===== src/rtl/alu_pkg.sv =====
// Shared opcode encodings, FSM state type and flag bit positions for alu_seq.
package alu_pkg;

  localparam logic [3:0] OP_ADD  = 4'b0010;
  localparam logic [3:0] OP_SUB  = 4'b1010;
  localparam logic [3:0] OP_CBZ  = 4'b0111;
  localparam logic [3:0] OP_AND  = 4'b0110;
  localparam logic [3:0] OP_OR   = 4'b0100;
  localparam logic [3:0] OP_XOR  = 4'b1001;
  localparam logic [3:0] OP_NOR  = 4'b0101;
  localparam logic [3:0] OP_NAND = 4'b1100;
  localparam logic [3:0] OP_MOV  = 4'b1101;
  localparam logic [3:0] OP_LSL  = 4'b0011;
  localparam logic [3:0] OP_LSR  = 4'b1000;
  localparam logic [3:0] OP_MUL  = 4'b1011;

  typedef enum logic [1:0] {
    IDLE = 2'd0,
    BUSY = 2'd1,
    DONE = 2'd2
  } state_e;

  localparam int unsigned FLAG_Z    = 0;
  localparam int unsigned FLAG_N    = 1;
  localparam int unsigned FLAG_C    = 2;
  localparam int unsigned FLAG_V    = 3;
  localparam int unsigned NUM_FLAGS = 4;

endpackage


===== src/rtl/alu_mul_iter.sv =====
// Iterative shift-add unsigned multiplier. Always takes exactly WIDTH cycles from start to done;
// bit 0 of B is consumed on the start edge itself.
module alu_mul_iter #(
  parameter int unsigned WIDTH = 32
) (
  input  logic               clock,
  input  logic               reset,
  input  logic               start,
  input  logic [WIDTH-1:0]   A,
  input  logic [WIDTH-1:0]   B,
  output logic               done,
  output logic [2*WIDTH-1:0] prod
);

  localparam int unsigned CW = $clog2(WIDTH) + 1;

  logic [2*WIDTH-1:0] r_acc;
  logic [2*WIDTH-1:0] r_mcand;
  logic [WIDTH-1:0]   r_mplier;
  logic [CW-1:0]      r_cnt;
  logic               r_busy;
  logic               w_last;

  assign w_last = (r_cnt == CW'(WIDTH));

  always_ff @(posedge clock) begin
    if (reset) begin
      r_busy   <= 1'b0;
      r_cnt    <= '0;
      r_acc    <= '0;
      r_mcand  <= '0;
      r_mplier <= '0;
    end else if (start) begin
      r_busy   <= 1'b1;
      r_cnt    <= CW'(1);
      r_acc    <= B[0] ? {{WIDTH{1'b0}}, A} : '0;
      r_mcand  <= {{WIDTH{1'b0}}, A} << 1;
      r_mplier <= B >> 1;
    end else if (r_busy) begin
      // Hold the finished product for one cycle so the top can capture it with done.
      if (w_last) begin
        r_busy <= 1'b0;
      end else begin
        r_acc    <= r_acc + (r_mplier[0] ? r_mcand : '0);
        r_mcand  <= r_mcand << 1;
        r_mplier <= r_mplier >> 1;
        r_cnt    <= r_cnt + CW'(1);
      end
    end
  end

  assign done = r_busy && w_last;
  assign prod = r_acc;

endmodule


===== src/rtl/alu_seq.sv =====
// Handshaked, registered ALU with NZCV flags, shifts and an optional iterative multiplier.
module alu_seq
  import alu_pkg::*;
#(
  parameter int unsigned WIDTH  = 32,
  parameter bit          MUL_EN = 1'b1,
  localparam int unsigned SHW   = $clog2(WIDTH)
) (
  input  logic             clock,
  input  logic             reset,
  input  logic             inValid,
  output logic             inReady,
  input  logic [WIDTH-1:0] inOne,
  input  logic [WIDTH-1:0] inTwo,
  input  logic [3:0]       opcode,
  output logic             outValid,
  input  logic             outReady,
  output logic [WIDTH-1:0] result,
  output logic             zeroFlag,
  output logic             negFlag,
  output logic             carryBit,
  output logic             ovfFlag
);

  state_e               r_state;
  state_e               w_state_d;
  logic [WIDTH-1:0]     r_result;
  logic [NUM_FLAGS-1:0] r_flags;

  logic                 w_accept;
  logic                 w_is_mul;
  logic                 w_mul_start;
  logic                 w_mul_done;
  logic [2*WIDTH-1:0]   w_prod;
  logic [WIDTH:0]       w_sum;
  logic [WIDTH:0]       w_diff;
  logic [WIDTH-1:0]     w_alu_res;
  logic [NUM_FLAGS-1:0] w_alu_flags;
  logic [WIDTH-1:0]     w_mul_res;
  logic [NUM_FLAGS-1:0] w_mul_flags;

  assign inReady     = (r_state == IDLE) || ((r_state == DONE) && outReady);
  assign w_accept    = inValid && inReady;
  assign w_is_mul    = MUL_EN && (opcode == OP_MUL);
  assign w_mul_start = w_accept && w_is_mul;

  assign w_sum  = {1'b0, inOne} + {1'b0, inTwo};
  assign w_diff = {1'b0, inOne} - {1'b0, inTwo};

  // Single-cycle datapath: computed from the live inputs and captured on the accept edge.
  always_comb begin
    w_alu_res   = '0;
    w_alu_flags = '0;
    case (opcode)
      OP_ADD: begin
        w_alu_res           = w_sum[WIDTH-1:0];
        w_alu_flags[FLAG_C] = w_sum[WIDTH];
        w_alu_flags[FLAG_V] = (inOne[WIDTH-1] == inTwo[WIDTH-1]) &&
                              (w_sum[WIDTH-1] != inOne[WIDTH-1]);
      end
      OP_SUB: begin
        w_alu_res           = w_diff[WIDTH-1:0];
        w_alu_flags[FLAG_C] = w_diff[WIDTH];
        w_alu_flags[FLAG_V] = (inOne[WIDTH-1] != inTwo[WIDTH-1]) &&
                              (w_diff[WIDTH-1] != inOne[WIDTH-1]);
      end
      OP_CBZ:  w_alu_res = {{(WIDTH-1){1'b0}}, (inTwo == '0)};
      OP_AND:  w_alu_res = inOne & inTwo;
      OP_OR:   w_alu_res = inOne | inTwo;
      OP_XOR:  w_alu_res = inOne ^ inTwo;
      OP_NOR:  w_alu_res = ~(inOne | inTwo);
      OP_NAND: w_alu_res = ~(inOne & inTwo);
      OP_MOV:  w_alu_res = inOne;
      OP_LSL:  w_alu_res = inOne << inTwo[SHW-1:0];
      OP_LSR:  w_alu_res = inOne >> inTwo[SHW-1:0];
      default: w_alu_res = '0;
    endcase
    w_alu_flags[FLAG_Z] = (w_alu_res == '0);
    w_alu_flags[FLAG_N] = w_alu_res[WIDTH-1];
  end

  always_comb begin
    w_mul_res           = w_prod[WIDTH-1:0];
    w_mul_flags         = '0;
    w_mul_flags[FLAG_Z] = (w_mul_res == '0);
    w_mul_flags[FLAG_N] = w_mul_res[WIDTH-1];
    w_mul_flags[FLAG_C] = |w_prod[2*WIDTH-1:WIDTH];
  end

  always_comb begin
    w_state_d = r_state;
    case (r_state)
      IDLE: begin
        if (w_accept) w_state_d = w_is_mul ? BUSY : DONE;
      end
      BUSY: begin
        if (w_mul_done) w_state_d = DONE;
      end
      DONE: begin
        if (outReady) begin
          if (w_accept) w_state_d = w_is_mul ? BUSY : DONE;
          else          w_state_d = IDLE;
        end
      end
      default: w_state_d = IDLE;
    endcase
  end

  always_ff @(posedge clock) begin
    if (reset) begin
      r_state  <= IDLE;
      r_result <= '0;
      r_flags  <= '0;
    end else begin
      r_state <= w_state_d;
      if (w_accept && !w_is_mul) begin
        r_result <= w_alu_res;
        r_flags  <= w_alu_flags;
      end else if ((r_state == BUSY) && w_mul_done) begin
        r_result <= w_mul_res;
        r_flags  <= w_mul_flags;
      end
    end
  end

  generate
    if (MUL_EN) begin : g_mul
      alu_mul_iter #(
        .WIDTH(WIDTH)
      ) u_mul (
        .clock(clock),
        .reset(reset),
        .start(w_mul_start),
        .A    (inOne),
        .B    (inTwo),
        .done (w_mul_done),
        .prod (w_prod)
      );
    end else begin : g_no_mul
      assign w_mul_done = 1'b0;
      assign w_prod     = '0;
    end
  endgenerate

  assign outValid = (r_state == DONE);
  assign result   = r_result;
  assign zeroFlag = r_flags[FLAG_Z];
  assign negFlag  = r_flags[FLAG_N];
  assign carryBit = r_flags[FLAG_C];
  assign ovfFlag  = r_flags[FLAG_V];

endmodule


===== config.mk =====
export PLATFORM = asap7
export DESIGN_NAME = alu_seq
export DESIGN_NICKNAME = d
export VERILOG_FILES = /design/src/rtl/alu_pkg.sv /design/src/rtl/alu_mul_iter.sv /design/src/rtl/alu_seq.sv
export SDC_FILE = /design/constraint.sdc
export NUM_CORES = 1
export LEC_CHECK = 0
export BUFFER_PORTS_ARGS = -buffer_cell BUFx2_ASAP7_75t_R
export CAP_MARGIN = 0
export CORE_UTILIZATION = 58
export CORNER = TC
export CTS_BUF_LIST = BUFx4_ASAP7_75t_R
export DETAILED_ROUTE_END_ITERATION = 10
export GPL_TIMING_DRIVEN = 0
export HOLD_SLACK_MARGIN = 3.0
export PLACE_DENSITY = 0.78
export SLEW_MARGIN = 20
export SYNTH_ARGS = -nofsm -noshare
export SYNTH_HDL_FRONTEND = slang
export SYNTH_SLANG_ARGS = --single-unit

===== constraint.sdc =====
# times in ps, capacitances in fF
create_clock -name clock -period 770 [get_ports clock]
set_input_delay 115.5 -clock clock [delete_from_list [all_inputs] [get_ports clock]]
set_output_delay 115.5 -clock clock [all_outputs]
set_load 1 [all_outputs]

# Word level (Yosys, flattened, before mapping)
# Cells that the tools add are included.
[op_classes]
n_addsub = 4
n_eq_ne = 23
shift = 2
mux = 29
n_bitwise = 6
reduce_logical = 21
[op_table]
columns = ["op", "count"]
rows = [
  ["$pmux W32 S11", 1],
  ["$mux W64", 4],
  ["$mux W33", 3],
  ["$logic_not A32 Y1", 3],
  ["$mux W32", 3],
  ["$mux W31", 3],
  ["$add A64 B64 Y64", 1],
  ["$not A32 Y32", 2],
  ["$add A32 B32 Y33", 1],
  ["$sub A32 B32 Y33", 1],
  ["$and A32 B32 Y32", 1],
  ["$or A32 B32 Y32", 1],
  ["$reduce_or A32 Y1", 1],
  ["$shl A32 B5 Y32", 1],
  ["$shr A32 B5 Y32", 1],
  ["$xor A32 B32 Y32", 1],
  ["$eq A4 B4 Y1 const B", 6],
  ["$eq A4 B3 Y1 const B", 4],
  ["$mux W2", 5],
  ["$eq A4 B2 Y1 const B", 2],
  ["$logic_and A1 B1 Y1", 8],
  ["$mux W4", 2],
  ["$add A6 B1 Y6 const B", 1],
  ["$eq A6 B6 Y1 const B", 1],
  ["17 further kinds", 28],
]
[totals]
ff_bits = 203
input_bits = 72
out_inout_bits = 38
wordCells = 95

# Longest topological paths before layout
# Gate-level depths: netlist (run 1).
[depth]
ltp_word = 7
ltp_mapped = 22
mapped_depth_nobuf = 14

# Modules after synthesis
# Synthesis (run 1) repeated with hierarchy kept, for this count alone.
[hier_totals]
hier_cells = 4154
area_unflattened_um2 = 464.023
[modules_own_cells]
columns = ["module", "instances", "cells_each", "area_per_inst_um2", "seq_area_each_um2"]
rows = [
  ["alu_mul_iter", 1, 2188, 255.208, 48.114],
  ["alu_seq", 1, 1966, 208.815, 10.789],
]

# Least setup slack after synthesis (run 1)
# OpenSTA, ideal clock, no wires.
[synth_path]
kind = "flip-flop to flip-flop"
from = "register g_mul.u_mul.r_mplier[0]"
to = "register g_mul.u_mul.r_acc[61] (netlist: g_mul.u_mul.prod[61])"
setup_time_ps = 21.1
arrival_ps = 780.6
t_required_ps = 748.9
path_slack_ps = -31.7
path_stages_with_launch = 23
n_path_buf = 8
period_less_slack_ps = 801.7
path_cell_list = "DFFHQNx1 BUFx2 BUFx3 BUFx2 BUFx2 BUFx2 BUFx2 BUFx2 BUFx2 OR3x1 FAx1 INVx1 OA21x2 OR3x1 AO33x2 AO31x2 AO21x1 AO211x2 AO21x1 OAI21x1 AO21x1 XNOR2x2 OAI22x1"
[synth_via]
elab_chain_len = 5
[synth_lines]
columns = ["element", "line_no", "rtl"]
rows = [
  ["start: declaration", "alu_mul_iter.sv:19", "logic [WIDTH-1:0] r_mplier;"],
  ["start signal: assignment", "alu_mul_iter.sv:38", "r_mplier <= B >> 1;"],
  ["start signal: assignment", "alu_mul_iter.sv:46", "r_mplier <= r_mplier >> 1;"],
  ["$mux W64", "alu_mul_iter.sv:44", "r_acc <= r_acc + (r_mplier[0] ? r_mcand : '0);"],
  ["$add A64 B64 Y64", "alu_mul_iter.sv:44", ""],
  ["$mux W64", "alu_mul_iter.sv:41", "if (w_last) begin"],
  ["$mux W64", "alu_mul_iter.sv:39", "end else if (r_busy) begin"],
  ["$mux W64", "alu_mul_iter.sv:33", "end else if (start) begin"],
  ["end signal: assignment", "alu_mul_iter.sv:36", "r_acc <= B[0] ? {{WIDTH{1'b0}}, A} : '0;"],
  ["end signal: assignment", "alu_mul_iter.sv:44", ""],
  ["end: declaration", "alu_mul_iter.sv:17", "logic [2*WIDTH-1:0] r_acc;"],
]
# No other way between the ends. The select of a mux whose other input is x is not followed.
# A chain may end at the register's enable or synchronous reset.

# Final worst setup path (run 1)
# Ends and elaborated chain as after synthesis.

==> flow_summary.ini, run 1 <==
[cells_and_area]
insertedDiodeCount = 0
synthToLayoutAreaGrowth_pct = 4.421
nets = 4004
nFillCells = 4133
drive_gt1_share_pct = 46.41

[timing]
slew_headroom_pct = 69.75
setup_viol = 0
skew_ps = 11.48
fmax_mhz = 1324
finalMaxSlewViolations = 0
finalHoldViolCount = 0
tightest_slew_ps = 96.81
min_period_ps = 755.4
whs_ps = 56.04
setup_tns_ps = 0
rsz0062_at_grt = no
finalCritPeriodShare_pct = 98.10

[worst_setup_path]
worstPathCellList = BUFx3 > BUFx3 > BUFx3 > BUFx6f > OR3x1 > FAx1 > INVx1 > OA21x2 > OR3x1 > AO33x2 > AO31x2 > AO21x1 > AO211x2 > AO21x1 > OAI21x1 > AO21x1 > XNOR2x2 > OAI22x1
endpoint_kind = flip-flop
crit_type = reg2reg
critPathLaunchType = flip-flop
cp.required_ps = 856
path_buf_inv = 5
worstPathMaxFanout = 37
crit_family = compound AO/OA/AOI/OAI gates
cp.arrival_ps = 841
slowest_delay_ps = 63
slowest_stage = DFFHQNx1

[cts]
cts_buffers = 37
cts.clk_slew.worst_paths_ps = 20
cts.sinks = 202
insertion_delay_ps = 103
cts_hold_buf = 0
cts_buffer_depth = 3
root_buffer = BUFx4
tritoncts = done
htreeDepth = 2

[grt]
grt_pass1_vias = 33840
use_m3_pct = 39.75
use_m4_pct = 8.083
grt_busiest_layer = M2
grt_usage_pct = 20.13
grt_overflow = 0
grt_pass1_wl_mm = 20.57
grt_max_degree = 38
m2_usage_pct = 43.15

[die]
die_h_um = 28.94
core_sq_um = 718.8
ioPinCount = 110
fp.dieW_um = 28.94
row_count = 99
floorplan.initialDensity_pct = 58.55
die-area_sq_um = 837.3

[placed_design]
globalplace.congestion = 0.7580
port_buffers = 77
hpwl_mm = 11.92

[yosys]
synth_nets = 3891
synth_cell_types = 50
synth_seq_cells = 202
syn_area_per_cell_sq_um = 0.1103
ys.warnings.count = 1
synth_area_sq_um = 420.8
yosysSeqAreaShare_pct = 14.00
netlist_instances = 3816

[power]
switchingPower_uw = 370.5
combinationalPowerShare_pct = 42.6
peakVddDrop_uv = 1335
swShare_pct = 36.73
power_density_nw_per_um2 = 2296
p_leak_nw = 421.9
power_frac_clock_pct = 24.3
power_frac_seq_pct = 33.1
internal_power_uw = 637.8

[routing]
wire_per_inst_um = 3.498
avgViaCountPerCell = 9.676
drt-pass1-iter-count = 5
ant_nets = 0
wl_mm = 14.68
first_iter_violations = 1303
drc = 0
vias = 40620

[flow_run]
maxCapViolations = 0

[status]
status = complete, no violations

[worst_hold_path]
hold_class = in2reg
-- worst register-to-register path, stage delays in order (launching register included) --
cell and delay, ps:
DFFHQNx1 63, BUFx3 39, BUFx3 46, BUFx3 59
BUFx6f 54, OR3x1 47, FAx1 38, INVx1 28
OA21x2 30, OR3x1 31, AO33x2 52, AO31x2 30
AO21x1 32, AO211x2 35, AO21x1 41, OAI21x1 36
AO21x1 30, XNOR2x2 37, OAI22x1 15
-- sequential cells by signal (all words and copies together), names as in the netlist --
register and cells:
g_mul.u_mul.prod 64, g_mul.u_mul.r_mcand 63, r_flags 4, g_mul.u_mul.r_cnt 6, g_mul.u_mul.r_mplier 31, result 31, r_state 2, g_mul.u_mul.r_busy 1
-- path summary, 6_finish.rpt --
check | startpoint | cells after the start | to | slack (ps)
worst max-delay path | g_mul.u_mul.r_mplier[0] | 18 | g_mul.u_mul.prod[61] | 15
worst min-delay path | reset | 3 | g_mul.u_mul.prod[55] | 56
worst min register to register | g_mul.u_mul.prod[62] | 1 | g_mul.u_mul.prod[62] | 64
worst max register to register | g_mul.u_mul.r_mplier[0] | 18 | g_mul.u_mul.prod[61] | 15
-- Yosys cell counts (all sizes together) --
cell	instances	area, sq um
AND4	48	4.899
OAI21	65	7.582
AO22	42	5.526
OR2	109	9.535
OA211	269	31.38
NAND3	10	1.604
FA	3	0.6124
OA221	2	0.4666
BUF	382	29.38
AOI21	66	7.698
AO32	41	4.782
AO221	60	8.748
OAI22	17	2.479
AO31	9	2.100
AOI22	16	2.333
AO21	326	28.52
AO222	10	1.750
NOR2	194	17.03
OA222	12	2.100
AOI211	11	1.925
AO211	10	2.333
OR5	24	2.799
XOR2	51	8.179
OR3	244	21.35
AND3	130	11.37
XNOR2	165	26.46
OA31	9	1.968
AND5	18	2.100
AO33	6	0.8748
INV	276	12.15
NAND2	251	22.02
DFFHQN	202	58.90
OA22	32	4.666
OA21	255	26.03
AND2	233	20.44
OR4	56	5.715
OA33	21	3.062
MAJ	117	15.35
AOI221	18	3.674
NOR3	6	0.9623
-- routing by layer --
layer / vias up / wire [um]
M4: 695 / 2790
M1: 13970 / -
M5: 49 / 858
M3: 4655 / 6752
M2: 21240 / 4182
M7: - / 15
M6: 4 / 83
-- through the flow --
step	utilization, %	area, sq um	instances	total power, mW	setup slack (ps)
after CTS	61.14	439.5	4199	0.9936	4.061
after global routing	61.13	439.4	4198	1.025	6.598
after global placement	60.34	433.8	4141	0.7597	-130.7
after floorplan	-	420.9	3816	0.6843	6.658
final	61.13	439.4	4198	1.009	14.61
after detailed placement	60.34	433.8	4141	0.7616	-134.8
-- logic make-up (layout without fill, tap and decap cells) --
kind of cell / after synthesis / count (layout) / synth area share, %
flip-flops: 202 / 202 / 14.00
buffers and inverters: 658 / 792 / 9.867
AND/OR/NAND/NOR: 1323 / 1323 / 28.47
adder cells (fa/ha/maj): 120 / 120 / 3.794
AO/OA/AOI/OAI: 1297 / 1297 / 35.64
XOR/XNOR: 216 / 216 / 8.232
-- cell usage in the layout, fill, tap and decap left out, types with 17 or more instances in the layout --
cell type / netlist / layout
MAJx2: 117 / 117
OR4x1: 56 / 56
XNOR2x2: 165 / 165
AO32x1: 41 / 41
OR5x1: 24 / 24
OR3x1: 244 / 244
AND4x1: 48 / 48
AO22x1: 41 / 41
AO221x1: 60 / 60
OAI22x1: 17 / 17
XOR2x2: 51 / 51
AND5x1: 18 / 18
AND2x2: 232 / 232
OR2x2: 109 / 109
OAI21x1: 65 / 65
AOI21x1: 66 / 66
OA33x2: 21 / 21
OA211x2: 269 / 269
AO21x1: 326 / 326
BUFx4: 0 / 52
OA22x2: 32 / 32
OA21x2: 255 / 255
NOR2x1: 193 / 193
AND3x1: 130 / 130
INVx1: 272 / 272
BUFx2: 335 / 405
AOI221x1: 18 / 18
DFFHQNx1: 202 / 202
NAND2x1: 250 / 250
BUFx3: 33 / 36
-- repair_timing --
action,CTS,global route
endpoints found under the setup margin,27,5
setup buffers,1,0
resized for setup,5,0
-- power by group through the flow --
stage | Combinational [mW] | Sequential (mW) | Clock [mW]
CTS | 0.417 | 0.334 | 0.243
finish | 0.429 | 0.334 | 0.246
global placement | 0.415 | 0.345 | 0
detailed placement | 0.416 | 0.345 | 0
global route | 0.436 | 0.334 | 0.255
floorplan | 0.341 | 0.343 | 0
-- layout make-up --
class	count	area (sq um)	share of cell area, %
buffer	378	29.19	6.642
clock buffer	52	5.307	1.208
clock inverter	8	0.5540	0.1261
inverter	276	12.15	2.764
multi-input combinational	2956	320.4	72.91
sequential	202	58.90	13.40
tap	248	7.232	1.646
timing repair buffer	78	5.701	1.297
Power figures use the tool's default switching activity.
==> run 2: changes to the inputs <==
--- a/config.mk
+++ b/config.mk
@@ -14,6 +14,7 @@
 export GPL_TIMING_DRIVEN = 0
 export HOLD_SLACK_MARGIN = 3.0
 export PLACE_DENSITY = 0.78
+export SETUP_SLACK_MARGIN = 30.0
 export SLEW_MARGIN = 20
 export SYNTH_ARGS = -nofsm -noshare
 export SYNTH_HDL_FRONTEND = slang
==> run 2 against run 1 <==
  * Hold slack worse by 2.3 ps
  * Clock power fell by 2%
  * Die area unchanged
  * Global-route usage hardly changed
  * Register-to-register slack better by 29 ps
  * Core utilization grew 0.27 points
  * Maximum frequency grew 1.8%
  * Setup slack improved by 13 ps
  * Non-clock buffer count increased by 13
  * Flip-flop and latch count did not move
  * Cell count up 0.26%
==> flow_summary.ini, run 2 (synthesis results as in run 1) <==
[routing]
drt-pass1-iter-count = 7
first_iter_violations = 1150
ant_nets = 0
drc = 0
wl_mm = 14.71
vias = 40400
wire_per_inst_um = 3.494
avgViaCountPerCell = 9.598

[cells_and_area]
nFillCells = 4134
largest_reg_flops = 64
drive_gt1_share_pct = 46.65
final_common_cell = BUFx2
fin_util_pct = 61.41
multi_input_area_sq_um = 320.5
seq_area_sq_um = 58.92
synthToLayoutAreaGrowth_pct = 4.885
final_cell_mix = BUFx2 (404), AO21x1 (324), INVx1 (272)
insertedDiodeCount = 0
nets = 4017

[worst_hold_path]
hold_class = in2reg
holdCritStartpoint = reset
holdPathStages = 3
whs_endpoint = g_mul.u_mul.prod[55]

[cts]
insertion_delay_ps = 103
root_buffer = BUFx4
cts.sinks = 202
htreeDepth = 2
tritoncts = done
cts.clk_slew.worst_paths_ps = 20
cts_buffer_depth = 3
cts_buffers = 37

[die]
floorplan.initialDensity_pct = 58.55
die-area_sq_um = 837.3
die_h_um = 28.94
fp.dieW_um = 28.94
ioPinCount = 110
core_sq_um = 718.8
row_count = 99

[power]
peakVddDrop_uv = 1731
power_density_nw_per_um2 = 2277
p_leak_nw = 427.7

[placed_design]
hpwl_mm = 11.88
port_buffers = 77
globalplace.congestion = 0.7464

[timing]
skew_ps = 11.99
tightest_slew_ps = 95.85
min_period_ps = 742.4
whs_ps = 53.73
fmax_mhz = 1347
finalCritPeriodShare_pct = 96.41
finalMaxSlewViolations = 0
finalHoldViolCount = 0
setup_tns_ps = 0
rsz0062_at_grt = no
slew_headroom_pct = 70.05
setup_viol = 0

[worst_setup_path]
slowest_stage = AND5x1
worstReg2RegEnd = g_mul.u_mul.prod[33]
crit_type = in2reg
cp_num_cells = 20
cp.arrival_ps = 824
timing.rr.start = g_mul.u_mul.r_mplier[0]
slowest_delay_ps = 45
cp_common_cell = BUFx3
cp.required_ps = 852
path_buf_inv = 7
worstPathCellList = BUFx4f > BUFx3 > BUFx3 > BUFx3 > BUFx3 > BUFx2 > AND2x2 > FAx1 > MAJx2 > OA211x2 > BUFx3 > OA31x2 > AOI21x1 > AND4x1 > AND4x1 > AND5x1 > AND5x1 > AND5x1 > AND5x1 > AO31x2
crit_family = simple AND/OR/NAND/NOR gates
worstPathMaxFanout = 10
ff2ff_path_depth = 22
endpoint_kind = flip-flop
critPathLaunchType = primary input
ff2ff_setup_slack_ps = 44

[grt]
grt_overflow = 0
grt_max_degree = 12
grt_usage_pct = 20.16
grt_pass1_wl_mm = 20.60
grt_pass1_vias = 33510

[flow_run]
maxCapViolations = 0

[status]
status = complete, no violations
[run 2: report_power, final]
group	leakage [nW]	internal, mW	switching [mW]	total (mW)
Combinational	377	0.191	0.240	0.431
Sequential	44.5	0.326	0.00774	0.334
Clock	6.46	0.116	0.124	0.240
Total	428	0.633	0.372	1.01
[run 2: worst min-delay path, cell delays in order]
cell	delay, ps
BUFx2	25
OR3x1	22
OAI21x1	7
[run 2: routing by layer]
metal	GRT usage [%]	share of wire [%]	up-vias	wire, um
M1	-	-	14000	-
M2	43.49	29	21180	4198
M3	40.31	46	4543	6826
M4	8.433	19	644	2842
M5	6.242	5.4	34	790
M6	0	0.33	0	48
M7	0	0	-	0
[run 2: repair_timing]
action                                  CTS  global route
gates resized for setup                  18             5
pin swaps                                 2             7
endpoints found under the hold margin     0             0
hold buffers                              0             0
endpoints found under the setup margin   25             9
setup buffers                             4             6
[run 2: area by class of cell]
class,count,share of cell area (%)
multi-input cells,2956,72.60
flip-flops and latches,202,13.35
plain buffers,382,6.920
inverters,276,2.752
well taps,248,1.638
repair buffers,87,1.470
clock buffers,49,1.133
clock inverters,9,0.1387
[run 2: how the worst max path moves through the flow]
stage	from	end	slack, ps
2_1_floorplan	g_mul.u_mul.r_mplier[0]	g_mul.u_mul.prod[61]	30
3_3_place_gp	g_mul.u_mul.r_mplier[0]	g_mul.u_mul.prod[61]	-94
3_5_place_dp	g_mul.u_mul.r_mplier[0]	g_mul.u_mul.prod[61]	-98
4_1_cts	g_mul.u_mul.r_mplier[0]	g_mul.u_mul.prod[61]	33
5_1_grt	g_mul.u_mul.r_mplier[0]	g_mul.u_mul.prod[61]	30
6_report	inTwo[0]	r_flags[0]	28
[run 2: stage by stage]
step	std cells	setup WS [ps]	power, mW	area [sq um]
after global placement	4141	-94.27	0.7602	433.9
after CTS	4203	33.47	0.9892	440.6
after floorplan	3816	30.28	0.6844	421.0
final	4209	27.64	1.005	441.4
after global routing	4209	29.83	1.021	441.4
after detailed placement	4141	-98.15	0.7616	433.9
==> run 3: changes to the inputs <==
--- a/config.mk
+++ b/config.mk
@@ -14,7 +14,7 @@
 export GPL_TIMING_DRIVEN = 0
 export HOLD_SLACK_MARGIN = 3.0
 export PLACE_DENSITY = 0.78
-export SETUP_SLACK_MARGIN = 30.0
+export SETUP_SLACK_MARGIN = 40.0
 export SLEW_MARGIN = 20
 export SYNTH_ARGS = -nofsm -noshare
 export SYNTH_HDL_FRONTEND = slang
==> run 3 against run 2 <==
  * Routed wire length rose by 0.37%
  * Clock skew down 0.35 ps
  * Cell area up 0.21%
  * Maximum frequency up 2.1%
  * Critical path type unchanged
  * Largest cell class unchanged
==> flow_summary.ini, run 3 (synthesis results as in run 1) <==
[worst_setup_path]
crit_type = in2reg
endpoint_kind = flip-flop
ff2ff_path_depth = 22
critPathLaunchType = primary input
crit_start = inTwo[0]
worstReg2RegEnd = g_mul.u_mul.prod[33]
cp.arrival_ps = 810
worstPathMaxFanout = 10
ff2ff_setup_slack_ps = 47
crit_path_end = r_flags[0]
cp.required_ps = 853
timing.rr.start = g_mul.u_mul.r_mplier[0]

[cells_and_area]
insertedDiodeCount = 0
synthToLayoutAreaGrowth_pct = 5.103
final_cell_mix = BUFx2 (403), AO21x1 (324), INVx1 (272)
fin_util_pct = 61.53
nets = 4020
largest_reg_flops = 64
final_common_cell = BUFx2
drive_gt1_share_pct = 46.80
final_cell_area_sq_um = 442.3
fin_cells = 4220

[placed_design]
post-place-ws_ps = -77.33
globalplace.congestion = 0.7429
dp.cells = 4141
port_buffers = 77
place_area_sq_um = 434.0
hpwl_mm = 11.93

[routing]
drt-pass1-iter-count = 5
wire_per_inst_um = 3.498
vias = 40380
first_iter_violations = 1285
wl_mm = 14.76
avgViaCountPerCell = 9.569
ant_nets = 0
drc = 0

[power]
p_leak_nw = 429.1
power_density_nw_per_um2 = 2303
peakVddDrop_uv = 1515
p_total_mw = 1.019

[timing]
setup_viol = 0
skew_ps = 11.65
fmax_mhz = 1375
setup_tns_ps = 0
setup_ws_ps = 42.65
tightest_slew_ps = 100.4
slew_headroom_pct = 68.62
min_period_ps = 727.3
rsz0062_at_grt = no
finalCritPeriodShare_pct = 94.46
finalHoldViolCount = 0
finalMaxSlewViolations = 0
whs_ps = 56.92

[cts]
cts_hold_buf = 0
cts_buffer_depth = 3
insertion_delay_ps = 103
cts.clk_slew.worst_paths_ps = 19
cts.sinks = 202
root_buffer = BUFx4
tritoncts = done
htreeDepth = 2
cts_buffers = 37

[flow_run]
maxCapViolations = 0

[grt]
grt_usage_pct = 20.19
grt_pass1_wl_mm = 20.62
grt_pass1_vias = 33520
grt_max_degree = 12
grt_overflow = 0

[die]
core_sq_um = 718.8
row_count = 99
die-area_sq_um = 837.3
die_h_um = 28.94
ioPinCount = 110
fp.dieW_um = 28.94
floorplan.initialDensity_pct = 58.55

[status]
status = complete, no violations

[worst_hold_path]
hold_class = in2reg
holdCritStartpoint = reset
==> run 3: cell count changes in the layout (fill, tap and decap cells not counted), sizes merged <==
cell,change
BUF,+7
INV,+4
==> run 3: area by class of cell <==
type / instances / area [sq um]
buffer: 382 / 30.56
sequential: 202 / 58.92
timing repair buffer: 90 / 6.751
fill: 4210 / 276.5
clock buffer: 53 / 5.409
tap: 248 / 7.232
clock inverter: 13 / 0.8456
multi-input combinational: 2956 / 320.5
inverter: 276 / 12.15
==> run 3: worst min path at each step <==
stage	depth (start not counted)	slack [ps]	end
2_1_floorplan	1	59	g_mul.u_mul.prod[62]
3_5_place_dp	1	63	g_mul.u_mul.prod[62]
6_report	3	57	g_mul.u_mul.prod[55]
4_1_cts	3	53	g_mul.u_mul.prod[55]
5_1_grt	3	50	g_mul.u_mul.prod[55]
3_3_place_gp	1	62	g_mul.u_mul.prod[62]
==> run 3: power breakdown <==
part / switching [mW] / leakage [nW] / internal, mW
Clock: 0.127 / 7.15 / 0.127
Combinational: 0.241 / 377 / 0.191
Sequential: 0.00777 / 44.5 / 0.326
Total: 0.376 / 429 / 0.643
==> run 3: critical path, stage by stage <==
cell and delay (ps):
BUFx4f 21, BUFx3 34, BUFx3 34, BUFx3 35
BUFx3 39, BUFx3 36, AND2x2 30, FAx1 30
MAJx2 39, OA211x2 33, BUFx3 25, OA31x2 27
AOI21x1 17, AND4x1 45, AND4x1 36, AND5x1 43
AND5x1 44, AND5x1 42, AND5x1 44, AO31x2 22
==> run 3: timing repair <==
action / in CTS / in global routing
pin swaps: 6 / 7
setup buffers: 5 / 8
gates cloned: 0 / 0
endpoints found under the setup margin: 25 / 8
resized for setup: 18 / 2
==> run 3: per-layer routing <==
layer  wire length, um  share of wire (%)  up-vias  track usage [%]
M7                   0                  0        -                0
M6                  42               0.28        0                0
M5                 894                6.1       42            7.370
M4                2793                 19      662            8.387
M3                6746                 46     4657            39.65
M2                4285                 29    21010            43.45
M1                   -                  -    14010                -
